===== config.mk =====
export PLATFORM = asap7
export DESIGN_NAME = fetch_unit
export DESIGN_NICKNAME = d
export VERILOG_FILES = /design/src/rtl/fetch_unit.sv
export SDC_FILE = /design/constraint.sdc
export NUM_CORES = 1
export LEC_CHECK = 0
export BUFFER_PORTS_ARGS = -buffer_cell BUFx2_ASAP7_75t_R
export CAP_MARGIN = 20
export CORE_UTILIZATION = 50
export CORNER = BC
export DETAILED_ROUTE_END_ITERATION = 6
export PLACE_DENSITY = 0.79
export SETUP_SLACK_MARGIN = 20.0
export SKIP_LAST_GASP = 1
export SLEW_MARGIN = 40
export SYNTH_ARGS = -nofsm -noshare
export SYNTH_HDL_FRONTEND = slang
export SYNTH_SLANG_ARGS = --single-unit

===== constraint.sdc =====
# times in ps, capacitances in fF
create_clock -name clk -period 340 [get_ports clk]
set_input_delay 34 -clock clk [delete_from_list [all_inputs] [get_ports clk]]
set_output_delay 34 -clock clk [all_outputs]
set_load 2 [all_outputs]

===== src/rtl/fetch_unit.sv =====
// -----------------------------------------------------------------------------
// fetch_unit
//   Decoupled instruction-fetch front end. Holds the fetch PC, issues pipelined
//   word-aligned requests to instruction memory, tracks in-order responses, and
//   buffers fetched instructions with their PCs in a DEPTH-entry queue that
//   feeds decode. A redirect flushes the queue and restarts fetch. Responses
//   to requests that were in flight at a redirect are counted and discarded.
//
// Optional feature (macro FETCH_BYPASS_EN):
//   defined   - a response arriving while no filled entry is queued is shown on
//               out_* in the same cycle and, if consumed, is never stored.
//   undefined - every response is registered first; out_* comes from flops.
//
// Ports
//   clk, reset            rising-edge clock, asynchronous active-low reset
//   imem_req_valid/ready  request handshake, imem_req_addr = fetch PC
//   imem_rsp_valid/data   in-order response, one per accepted request
//   redirect_valid/pc     flush queue and restart fetch at redirect_pc & ~3
//   out_valid/ready       decode handshake, out_instr / out_pc = queue head
// -----------------------------------------------------------------------------
module fetch_unit #(
  parameter int              XLEN     = 32,
  parameter int              ILEN     = 32,
  parameter int              DEPTH    = 4,
  parameter logic [XLEN-1:0] RESET_PC = '0
) (
  input  logic            clk,
  input  logic            reset,
  output logic            imem_req_valid,
  input  logic            imem_req_ready,
  output logic [XLEN-1:0] imem_req_addr,
  input  logic            imem_rsp_valid,
  input  logic [ILEN-1:0] imem_rsp_data,
  input  logic            redirect_valid,
  input  logic [XLEN-1:0] redirect_pc,
  output logic            out_valid,
  input  logic            out_ready,
  output logic [ILEN-1:0] out_instr,
  output logic [XLEN-1:0] out_pc
);

  localparam int AW = $clog2(DEPTH);
  localparam int PW = AW + 1;  // extra wrap bit distinguishes full from empty

  typedef logic [PW-1:0] ptr_t;

  logic [XLEN-1:0]  r_fetch_pc;
  ptr_t             r_alloc, r_fill, r_head, r_drop_cnt;
  logic [XLEN-1:0]  r_pc_q    [DEPTH];
  logic [ILEN-1:0]  r_instr_q [DEPTH];
  logic [DEPTH-1:0] r_filled;

  logic [AW-1:0]    w_alloc_idx, w_fill_idx, w_head_idx;
  ptr_t             w_inflight;
  logic [PW:0]      w_credit_used;
  logic             w_drop_active, w_rsp_drop, w_rsp_write, w_rsp_take;
  logic             w_req_fire, w_pop, w_bypass, w_store;
  logic [XLEN-1:0]  w_redirect_pc;

  assign w_alloc_idx = r_alloc[AW-1:0];
  assign w_fill_idx  = r_fill[AW-1:0];
  assign w_head_idx  = r_head[AW-1:0];

  // Credit covers both live entries and responses still owed from before a
  // redirect, so a slot is always free when any response arrives.
  assign w_inflight    = r_alloc - r_head;
  assign w_credit_used = {1'b0, w_inflight} + {1'b0, r_drop_cnt};

  assign w_drop_active = (r_drop_cnt != '0);
  assign w_rsp_drop    = imem_rsp_valid & w_drop_active;
  // A response with nothing outstanding is ignored outright.
  assign w_rsp_write   = imem_rsp_valid & ~w_drop_active & (r_fill != r_alloc);
  assign w_rsp_take    = w_rsp_drop | w_rsp_write;

  assign w_redirect_pc = redirect_pc & ~XLEN'(3);

  assign imem_req_valid = reset & ~redirect_valid & (w_credit_used < (PW+1)'(DEPTH));
  assign imem_req_addr  = r_fetch_pc;
  assign w_req_fire     = imem_req_valid & imem_req_ready;

`ifdef FETCH_BYPASS_EN
  // Entries fill in order from head, so fill == head means nothing is filled.
  assign w_bypass  = w_rsp_write & (r_fill == r_head);
  assign out_instr = w_bypass ? imem_rsp_data : r_instr_q[w_head_idx];
`else
  assign w_bypass  = 1'b0;
  assign out_instr = r_instr_q[w_head_idx];
`endif

  assign out_valid = ~redirect_valid & (r_filled[w_head_idx] | w_bypass);
  assign out_pc    = r_pc_q[w_head_idx];
  assign w_pop     = out_valid & out_ready;
  // A bypassed response taken by decode this cycle is never written.
  assign w_store   = w_rsp_write & ~(w_bypass & out_ready);

  // NOTE: the queue payload is reset too, so out_pc/out_instr read 0 during
  // reset instead of whatever the array held before.
  always_ff @(posedge clk or negedge reset) begin
    if (!reset) begin
      r_fetch_pc <= RESET_PC;
      r_alloc    <= '0;
      r_fill     <= '0;
      r_head     <= '0;
      r_drop_cnt <= '0;
      r_filled   <= '0;
      for (int i = 0; i < DEPTH; i++) begin
        r_pc_q[i]    <= '0;
        r_instr_q[i] <= '0;
      end
    end else if (redirect_valid) begin
      // Every request between fill and alloc now owes a response to discard.
      r_fetch_pc <= w_redirect_pc;
      r_head     <= r_alloc;
      r_fill     <= r_alloc;
      r_filled   <= '0;
      r_drop_cnt <= r_drop_cnt + (r_alloc - r_fill) - ptr_t'(w_rsp_take);
    end else begin
      if (w_req_fire) begin
        r_pc_q[w_alloc_idx]   <= r_fetch_pc;
        r_filled[w_alloc_idx] <= 1'b0;
        r_alloc               <= r_alloc + 1'b1;
        r_fetch_pc            <= r_fetch_pc + XLEN'(4);
      end
      if (w_rsp_drop) begin
        r_drop_cnt <= r_drop_cnt - 1'b1;
      end
      if (w_rsp_write) begin
        r_fill <= r_fill + 1'b1;
      end
      if (w_store) begin
        r_instr_q[w_fill_idx] <= imem_rsp_data;
        r_filled[w_fill_idx]  <= 1'b1;
      end
      if (w_pop) begin
        r_filled[w_head_idx] <= 1'b0;
        r_head               <= r_head + 1'b1;
      end
    end
  end

endmodule


==> metrics, run 1 <==
status finished with violations; failing checks setup timing; share of cells above drive strength 1 34.1%; Die Ht 23.3 um; data arrival at the endpoint of the critical path 404 ps; IR Drop Worst-Case VDD 10.5 mV; kind of start point of the critical path register; fill cell instance count of the final layout 2157; H-tree levels 1; standard-cell rows 78; largest net degree at the start of global routing 123; Non-Filler Cell Area, Final 272 sq um; setup repair after global routing missed its margin yes; area fraction of the dominant cell type after synthesis 49.0%; required time reported for the critical path endpoint 390 ps; Final Worst Setup Slack -14.1 ps; ranking of synthesized cells by area DFFASRHQNx1_ASAP7_75t_R, NAND2x1_ASAP7_75t_R, AO21x1_ASAP7_75t_R; Initial Util 50.8%; Max stage delay on crit path 44 ps; width of the chip 23.3 um; remaining antenna violation count after routing 0; CTS root buffer BUFx8_ASAP7_75t_R; insertion delay to the later sink of the worst-skew pair 67 ps; Crit path max-delay family adder cells; Via-to-Cell Ratio 7.27; maximum count of clock buffers along a single path 3; Antenna diodes 0; worst rel slew slack 37.7%; post-placement cell area 253 sq um; Setup-failing EPs final 24; Avg Cell Area, Syn 0.144 sq um; async set-or-reset flop fraction in the synthesized netlist 100%; Port-buffer cells 161; Remaining Overflow, GRT 0; classification of the worst-slack hold path in -> reg; critical-path maximum fanout 2; Yosys top cell by area DFFASRHQNx1_ASAP7_75t_R; slew at the pin closest to its max-slew limit 199 ps; Syn Inst Count 1577; fraction of the yosys area taken by sequential cells 49.0%; GRT Overall Usage 10.7%; HPWL Detailed 3040 um; CTS tree done; violation count after the first detailed-route iteration 551; final net count 2192; ys flop type DFFASRHQNx1_ASAP7_75t_R; total core area 448 sq um; number of vias in the routed layout 16600; clk slew on worst S/H paths 16 ps; count of warnings emitted by yosys 1; number of buffers inserted during clock tree synthesis 17; count of pins over their slew limit 0; slowest stage cell, crit path DFFASRHQNx1_ASAP7_75t_R; Area growth, synth to finish 19.5%; via count of the first global-routing pass 15100; first-pass GRT wire length 7710 um; Pre-Repair DR Iteration Count 6; count of cell types in the netlist 34; Top cell by count, worst path FAx1_ASAP7_75t_R; total clock sinks 294; MaxCap Viol Count 0; I/O pin count 168; post-route minimum period 354 ps; upper clock frequency limit 2820 MHz; die area 544 sq um; leading cell types in the layout, fill and taps excluded DFFASRHQNx1_ASAP7_75t_R, TIEHIx1_ASAP7_75t_R, BUFx2_ASAP7_75t_R; Setup Crit Path Kind reg -> reg; WL per Instance 2.19 um; kind of end point of the critical path register; post-route clock skew 7.74 ps; Cell Pwr Density 25000 mW/mm^2; sum of buffers and inverters on the critical path 1; CP Cell Sequence XOR2x2, OR5x1, NAND2x1, FAx1, INVx1, FAx1, NOR2x1, FAx1, XNOR2x2, XNOR2x2, NAND2x1, OA21x2, AO21x1; Static Leak 147 nW; synthesized area 228 sq um; routed wire length 5000 um; power consumption 6.79 mW; final estimated routing congestion in global placement 0.566; number of synthesized register bits 294; detailed-route DRC error count 0; Final Hold Viols 0; portion of the clock cycle consumed by the worst path in the final layout 104%
[through the flow]
step | setup WS, ps | std cells | hold WS, ps | TNS [ps] | utilization (%)
floorplan | -15.2 | 1873 | 17.1 | -15.2 | -
global placement | -5.29 | 2118 | 39.4 | -5.29 | 56.4
detailed placement | -7.09 | 2118 | 39.5 | -7.09 | 56.4
CTS | -13.7 | 2255 | 0.604 | -13.7 | 59.7
global route | -28.2 | 2282 | 1.87 | -225 | 60.7
finish | -14.1 | 2282 | 3.61 | -123 | 60.7
[Yosys cell counts (2+ instances only)]
master / instances
AND3x1_ASAP7_75t_R: 11
OR3x1_ASAP7_75t_R: 24
XNOR2x2_ASAP7_75t_R: 11
AND2x2_ASAP7_75t_R: 16
XNOR2x1_ASAP7_75t_R: 2
DFFASRHQNx1_ASAP7_75t_R: 294
OAI21x1_ASAP7_75t_R: 66
BUFx2_ASAP7_75t_R: 92
NAND2x1_ASAP7_75t_R: 222
BUFx6f_ASAP7_75t_R: 3
AOI211x1_ASAP7_75t_R: 3
OR5x1_ASAP7_75t_R: 5
BUFx3_ASAP7_75t_R: 11
OR4x1_ASAP7_75t_R: 7
XOR2x2_ASAP7_75t_R: 5
AO21x1_ASAP7_75t_R: 210
OA211x2_ASAP7_75t_R: 67
FAx1_ASAP7_75t_R: 5
BUFx4f_ASAP7_75t_R: 14
AO221x1_ASAP7_75t_R: 6
AO32x1_ASAP7_75t_R: 20
AND4x1_ASAP7_75t_R: 6
OA21x2_ASAP7_75t_R: 162
INVx1_ASAP7_75t_R: 127
NOR2x1_ASAP7_75t_R: 109
OR2x2_ASAP7_75t_R: 70
NOR3x1_ASAP7_75t_R: 2
[power breakdown]
part | internal, mW | switching, mW | total, mW
combinational | 1.81 | 1.50 | 3.31
clock | 0.503 | 0.461 | 0.965
sequential | 2.07 | 0.439 | 2.51
[metal layers]
metal	wire length (um)	part of all wire, %	track usage [%]	vias up
M5	114	2.3	1.81	0
M3	2490	50	21.9	1310
M4	714	14	2.29	127
M1	-	-	-	6002
M2	1680	34	26.4	9147
M6	0	0	0	0
M7	0	0	0	-
[worst min-delay path, stage by stage]
cell	delay [ps]
BUFx2_ASAP7_75t_R	10
BUFx2_ASAP7_75t_R	12
BUFx2_ASAP7_75t_R	12
AO21x1_ASAP7_75t_R	13
[cell type report]
type                    count  area (sq um)  share of cell area (%)
flip-flops and latches    294           111                    41.0
multi-input cells        1034           101                    37.3
repair buffers            345          29.1                    10.7
tie cells                 298          13.0                    4.80
clock buffers              24          6.05                    2.23
inverters                 127          5.60                    2.06
well taps                 156          4.55                    1.67
clock inverters             4         0.627                   0.231
[flip-flops by register name (all words and copies together), names as in the netlist]
name,cells
r_filled,4
r_head,3
r_alloc,3
r_pc_q,120
imem_req_addr,30
r_fill,3
r_instr_q,128
r_drop_cnt,3
[what timing repair did]
action                     4_1_cts  5_1_grt
hold endpoints to repair       198        0
setup buffers                    2       16
gates resized for setup          2       40
hold buffers                   107        0
setup endpoints to repair      125       84
pin swaps                        0        8
gates cloned                     0       10
[kinds of logic after synthesis]
| group | synth area share (%) |
|---|---|
| compound gates | 24.1 |
| simple gates | 18.4 |
| flops | 49.0 |
| buf+inv | 6.72 |
| xor+xnor | 1.28 |
| fa+ha+maj | 0.449 |
| other cells | 0.0385 |
[worst paths after layout]
check / from / to / slack, ps / cells after the start
max in group asynchronous: reset / r_instr_q[69]$_DFFE_PN0P_ / 224 / 4
min in group asynchronous: reset / r_instr_q[31]$_DFFE_PN0P_ / 4 / 3
worst max-delay path: r_fill[1]$_DFFE_PN0P_ / r_drop_cnt[2]$_DFFE_PN0P_ / -14 / 13
worst min-delay path: redirect_pc[13] / imem_req_addr[13]$_DFFE_PN0P_ / 4 / 4
worst max register to register: r_fill[1]$_DFFE_PN0P_ / r_drop_cnt[2]$_DFFE_PN0P_ / -14 / 13
worst min register to register: r_instr_q[60]$_DFFE_PN0P_ / r_instr_q[60]$_DFFE_PN0P_ / 47 / 2
Power figures use the tool's default switching activity.
==> inputs of run 2 (changes only) <==
CELL_PAD_IN_SITES_DETAIL_PLACEMENT = 1   (was default)
CELL_PAD_IN_SITES_GLOBAL_PLACEMENT = 1   (was default)
CORE_UTILIZATION = 44   (was 50)
PLACE_DENSITY = 0.83   (was 0.79)
clock period = 290 ps   (was 340 ps; I/O delays follow)
==> run 2 against run 1 <==
Effect of this change:
- the run ends with hold timing, setup timing unresolved
- power rose by 36%
- clock skew grew 0.33 ps
- worst hold slack lost 6.5 ps
- combinational power grew 48%
- count of clock-buffer cells in the layout is 3 higher
- cell area is 13% higher
- critical endpoint unchanged
- critical path depth stayed put
- register-to-register slack got worse by 63 ps
- critical path type unchanged
- via count rose by 13%
==> metrics, run 2 (synthesis results as in run 1) <==
status finished with violations; failing checks hold timing, setup timing; Reg with most FFs r_instr_q; number of vias in the routed layout 18800; Final Worst Setup Slack -77.1 ps; via count of the first global-routing pass 17800; kind of start point of the critical path register; Final Hold Viols 7; Max stage delay on crit path 47 ps; slew at the pin closest to its max-slew limit 158 ps; total clock sinks 294; CP Cell Sequence XOR2x2, OR5x1, NAND2x1, FAx1, INVx1, FAx1, NOR2x1, FAx1, XNOR2x2, XNOR2x2, NAND2x1, OA21x2, AO21x1; routed wire length 7140 um; sum of buffers and inverters on the critical path 1; width of the chip 24.7 um; Initial Util 44.8%; most common cell after layout, fill and taps aside BUFx2_ASAP7_75t_R; first-pass GRT wire length 10600 um; MaxCap Viol Count 0; Sequential Area 111 sq um; maximum count of clock buffers along a single path 3; post-route clock skew 8.07 ps; upper clock frequency limit 2720 MHz; Top cell by count, worst path FAx1_ASAP7_75t_R; number of instances in the placed design 2157; standard-cell rows 83; insertion delay to the later sink of the worst-skew pair 71 ps; worst rel slew slack 50.6%; kind of end point of the critical path register; remaining antenna violation count after routing 0; portion of the clock cycle consumed by the worst path in the final layout 127%; post-route minimum period 367 ps; final net count 2383; detailed-route DRC error count 0; die area 612 sq um; Remaining Overflow, GRT 0; power consumption 9.21 mW; share of cells above drive strength 1 43.5%; classification of the worst-slack hold path in -> async; setup repair after global routing missed its margin yes; Antenna diodes 0; clk slew on worst S/H paths 15 ps; CTS root buffer BUFx8_ASAP7_75t_R; GRT Overall Usage 13.7%; final standard cell count with taps included and fillers excluded 2486; final estimated routing congestion in global placement 0.558; Via-to-Cell Ratio 7.54; Setup Crit Path Kind reg -> reg; Critical Path Start r_alloc[1]$_DFFE_PN0P_; critical-path maximum fanout 2; Setup-failing EPs final 215; Die Ht 24.7 um; WL per Instance 2.87 um; I/O pin count 168; DP Worst Slack -62.8 ps; H-tree levels 1; HPWL Detailed 3440 um; Crit path max-delay family adder cells; Pre-Repair DR Iteration Count 4; area of the multi-input gates 108 sq um; number of flip-flops under the largest register name 128; Area growth, synth to finish 34.6%; leading cell types in the layout, fill and taps excluded BUFx2_ASAP7_75t_R, DFFASRHQNx1_ASAP7_75t_R, TIEHIx1_ASAP7_75t_R; worst hold margin -2.89 ps; slowest stage cell, crit path DFFASRHQNx1_ASAP7_75t_R; count of pins over their slew limit 0; Cell Pwr Density 30100 mW/mm^2; number of buffers inserted during clock tree synthesis 18; IR Drop Worst-Case VDD 11.1 mV; Port-buffer cells 161; fill cell instance count of the final layout 3456; total core area 508 sq um; data arrival at the endpoint of the critical path 421 ps; required time reported for the critical path endpoint 344 ps; CTS tree done; startpoint of the most critical register-to-register path r_alloc[1]$_DFFE_PN0P_; largest net degree at the start of global routing 111; Static Leak 193 nW; violation count after the first detailed-route iteration 350
==> run 2: cell count changes in the layout (fill, tap and decap cells not counted), sizes merged <==
cell | before | now
INV | 130 | 129
CKINVDC | 1 | 3
OA31 | 1 | 2
BUF | 369 | 558
AND2 | 16 | 19
==> run 2: layout make-up <==
type	count	share of cell area [%]
Clock buffer	27	2.18
Clock inverter	5	0.433
Inverter	127	1.82
Multi-Input combinational cell	1038	35.2
Sequential cell	294	36.4
Tap cell	166	1.58
Tie cell	298	4.26
Timing Repair Buffer	531	18.2
==> run 2: worst paths after layout <==
path / to / slack (ps) / depth (start not counted)
max: r_drop_cnt[2]$_DFFE_PN0P_ / -77 / 13
min: r_instr_q[111]$_DFFE_PN0P_ / -3 / 3
max reg2reg: r_drop_cnt[2]$_DFFE_PN0P_ / -77 / 13
min reg2reg: r_instr_q[37]$_DFFE_PN0P_ / 48 / 2
max in group asynchronous: r_pc_q[45]$_DFFE_PN0P_ / 143 / 5
min in group clk: r_instr_q[127]$_DFFE_PN0P_ / 3 / 4
==> run 2: where the power goes <==
part / switching (mW) / total [mW] / internal (mW) / leakage, nW
clock network: 0.602 / 1.26 / 0.662 / 7.21
registers: 0.605 / 3.03 / 2.43 / 36.5
logic: 2.13 / 4.91 / 2.78 / 149
==> run 2: timing repair <==
action                                 4_1_cts  5_1_grt
endpoints found under the hold margin      210       19
pin swaps                                   26        5
setup buffers                               44       11
cloned                                      47        2
gates resized for setup                    300       45
setup endpoints to repair                  223      257
hold buffers                               184        7
==> run 2: per-stage QoR <==
stage	area [sq um]	TNS (ps)	utilization [%]
after floorplan	242	-5529	-
after global placement	256	-2470	50.4
after detailed placement	257	-3577	50.5
after CTS	301	-3564	59.3
after global routing	306	-7181	60.3
final	306	-5891	60.3
==> run 2: per-layer routing <==
layer | GRT usage [%] | routed length (um)
M4 | 2.42 | 842
M5 | 2.10 | 150
M6 | 0 | 0
M3 | 31.3 | 3900
M2 | 30.3 | 2250
M7 | 0 | 0
==> run 2: tightest hold or removal path, stage by stage <==
cell and delay (ps):
BUFx2_ASAP7_75t_R 12, BUFx6f_ASAP7_75t_R 13, BUFx3_ASAP7_75t_R 42
==> inputs of run 3 (changes only) <==
BUFFER_PORTS_ARGS = -buffer_cell BUFx4_ASAP7_75t_R   (was -buffer_cell BUFx2_ASAP7_75t_R)
==> run 3 against run 2 <==
Effect of this change:
- the run ends with setup timing unresolved
- clock power is essentially flat
- first-iteration DRC count rose by 23%
- global-route usage is 0.97 points lower
- clock skew shrank 0.55 ps
- utilization is 1.1 points lower
- die area did not move
- non-clock buffer count decreased by 71
- cell area shrank 1.8%
- wire length down 9.2%
- count of clock-buffer cells in the layout stayed put
- register-to-register slack better by 13 ps
- worst setup slack improved by 13 ps
==> metrics, run 3 (synthesis results as in run 1) <==
Clock Power Share 13.7%; setup repair after global routing missed its margin yes; Final Worst Setup Slack -64.3 ps; Remaining Overflow, GRT 0; routed wire length 6490 um; Setup-failing EPs final 221; Setup Crit Path Kind reg -> reg; total clock sinks 294; Die Ht 24.7 um; detailed-route DRC error count 0; number of buffers inserted during clock tree synthesis 18; worst reg2reg path depth 13; Port-buffer cells 161; Static Leak 184 nW; upper clock frequency limit 2820 MHz; failing checks setup timing; Via-to-Cell Ratio 7.51; part of the total power dissipated in combinational logic 53.5%; IR Drop Worst-Case VDD 10.6 mV; GRT Overall Usage 12.7%; post-route clock skew 7.52 ps; die area 612 sq um; largest net degree at the start of global routing 108; portion of total power attributed to sequential cells 32.8%; total core area 508 sq um; Cell Pwr Density 30400 mW/mm^2; count of pins over their slew limit 0; insertion delay to the later sink of the worst-skew pair 70 ps; width of the chip 24.7 um; Reg with most FFs r_instr_q; Switching Fraction 35.0%; I/O pin count 168; H-tree levels 1; classification of the worst-slack hold path in -> async; remaining antenna violation count after routing 0; Area growth, synth to finish 32.2%; Final Hold Viols 0; worst hold margin 0.350 ps; Power Internal 5.94 mW; status finished with violations; worst rel slew slack 23.8%; share of cells above drive strength 1 40.0%; kind of start point of the critical path register; number of flip-flops under the largest register name 128; slew at the pin closest to its max-slew limit 244 ps; data arrival at the endpoint of the critical path 406 ps; violation count after the first detailed-route iteration 429; via count of the first global-routing pass 17300; standard-cell rows 83; number of vias in the routed layout 18100; WL per Instance 2.69 um; HPWL Detailed 3410 um; Pre-Repair DR Iteration Count 4; CTS root buffer BUFx8_ASAP7_75t_R; post-route minimum period 354 ps; total net switching power 3.20 mW; first-pass GRT wire length 9940 um; maximum count of clock buffers along a single path 3; kind of end point of the critical path register; portion of the clock cycle consumed by the worst path in the final layout 122%; MaxCap Viol Count 0; Antenna diodes 0; clk slew on worst S/H paths 14 ps; final net count 2311; Sum Neg Setup Slack -5174 ps; CTS tree done; final estimated routing congestion in global placement 0.568; Initial Util 44.8%; required time reported for the critical path endpoint 341 ps; leading cell types in the layout, fill and taps excluded DFFASRHQNx1_ASAP7_75t_R, TIEHIx1_ASAP7_75t_R, AO21x1_ASAP7_75t_R; critical-path maximum fanout 2
[run 3: layout make-up]
type,instances,area [sq um]
Clock buffer,27,7.07
Multi-Input combinational cell,1037,105
Inverter,127,5.58
Tap cell,166,4.84
Fill cell,3420,208
Tie cell,298,13.0
Sequential cell,294,111
Clock inverter,2,0.700
Timing Repair Buffer,460,52.8
[run 3: power by group through the flow]
stage	clock, mW	sequential, mW	combinational, mW
2_1_floorplan	0	2.94	3.11
3_3_place_gp	0	2.96	4.00
3_5_place_dp	0	2.97	4.05
4_1_cts	1.26	2.98	4.75
5_1_grt	1.30	3.03	5.06
6_report	1.26	3.00	4.89
[run 3: worst paths after layout]
| check | startpoint | to | slack (ps) |
|---|---|---|---|
| worst max-delay path | r_fill[1]$_DFFE_PN0P_ | r_drop_cnt[2]$_DFFE_PN0P_ | -64 |
| worst min-delay path | reset | r_instr_q[115]$_DFFE_PN0P_ | 0.4 |
| worst max register to register | r_fill[1]$_DFFE_PN0P_ | r_drop_cnt[2]$_DFFE_PN0P_ | -64 |
| worst min register to register | r_instr_q[35]$_DFFE_PN0P_ | r_instr_q[35]$_DFFE_PN0P_ | 47 |
| max in group asynchronous | reset | r_pc_q[48]$_DFFE_PN0P_ | 192 |
| min in group clk | redirect_pc[28] | imem_req_addr[28]$_DFFE_PN0P_ | 4 |
[run 3: metal layers]
layer	part of all wire, %	up-vias	routed length (um)	global-route usage, %
M6	0	0	0	0
M2	33	10400	2170	28.9
M5	2.3	0	147	1.90
M4	12	139	761	2.76
M3	53	1329	3410	28.1
M1	-	6243	-	-
M7	0	-	0	0
[run 3: worst max-delay path, stage by stage (launching register included)]
cell	delay, ps
DFFASRHQNx1_ASAP7_75t_R	45
XOR2x2_ASAP7_75t_R	24
OR5x1_ASAP7_75t_R	34
NAND2x1_ASAP7_75t_R	12
FAx1_ASAP7_75t_R	39
INVx1_ASAP7_75t_R	19
FAx1_ASAP7_75t_R	37
NOR2x1_ASAP7_75t_R	17
FAx1_ASAP7_75t_R	20
XNOR2x2_ASAP7_75t_R	26
XNOR2x2_ASAP7_75t_R	26
NAND2x1_ASAP7_75t_R	8
OA21x2_ASAP7_75t_R	18
AO21x1_ASAP7_75t_R	13
[run 3: per-stage QoR]
stage / cells / setup WS (ps) / total power, mW / utilization (%) / cell area [sq um]
6_report: 2411 / -64.3 / 9.14 / 59.2 / 301
5_1_grt: 2411 / -74.4 / 9.39 / 59.2 / 301
4_1_cts: 2401 / -59.9 / 8.99 / 58.6 / 298
3_5_place_dp: 2154 / -58.1 / 7.03 / 51.4 / 261
3_3_place_gp: 2154 / -54.3 / 6.96 / 51.4 / 261
2_1_floorplan: 1873 / -65.2 / 6.05 / - / 242
[run 3: what timing repair did]
action	4_1_cts	5_1_grt
setup endpoints to repair	223	229
setup buffers	50	7
hold buffers	124	0
pin swaps	28	16
cloned	44	1
endpoints found under the hold margin	282	0
resized for setup	248	31
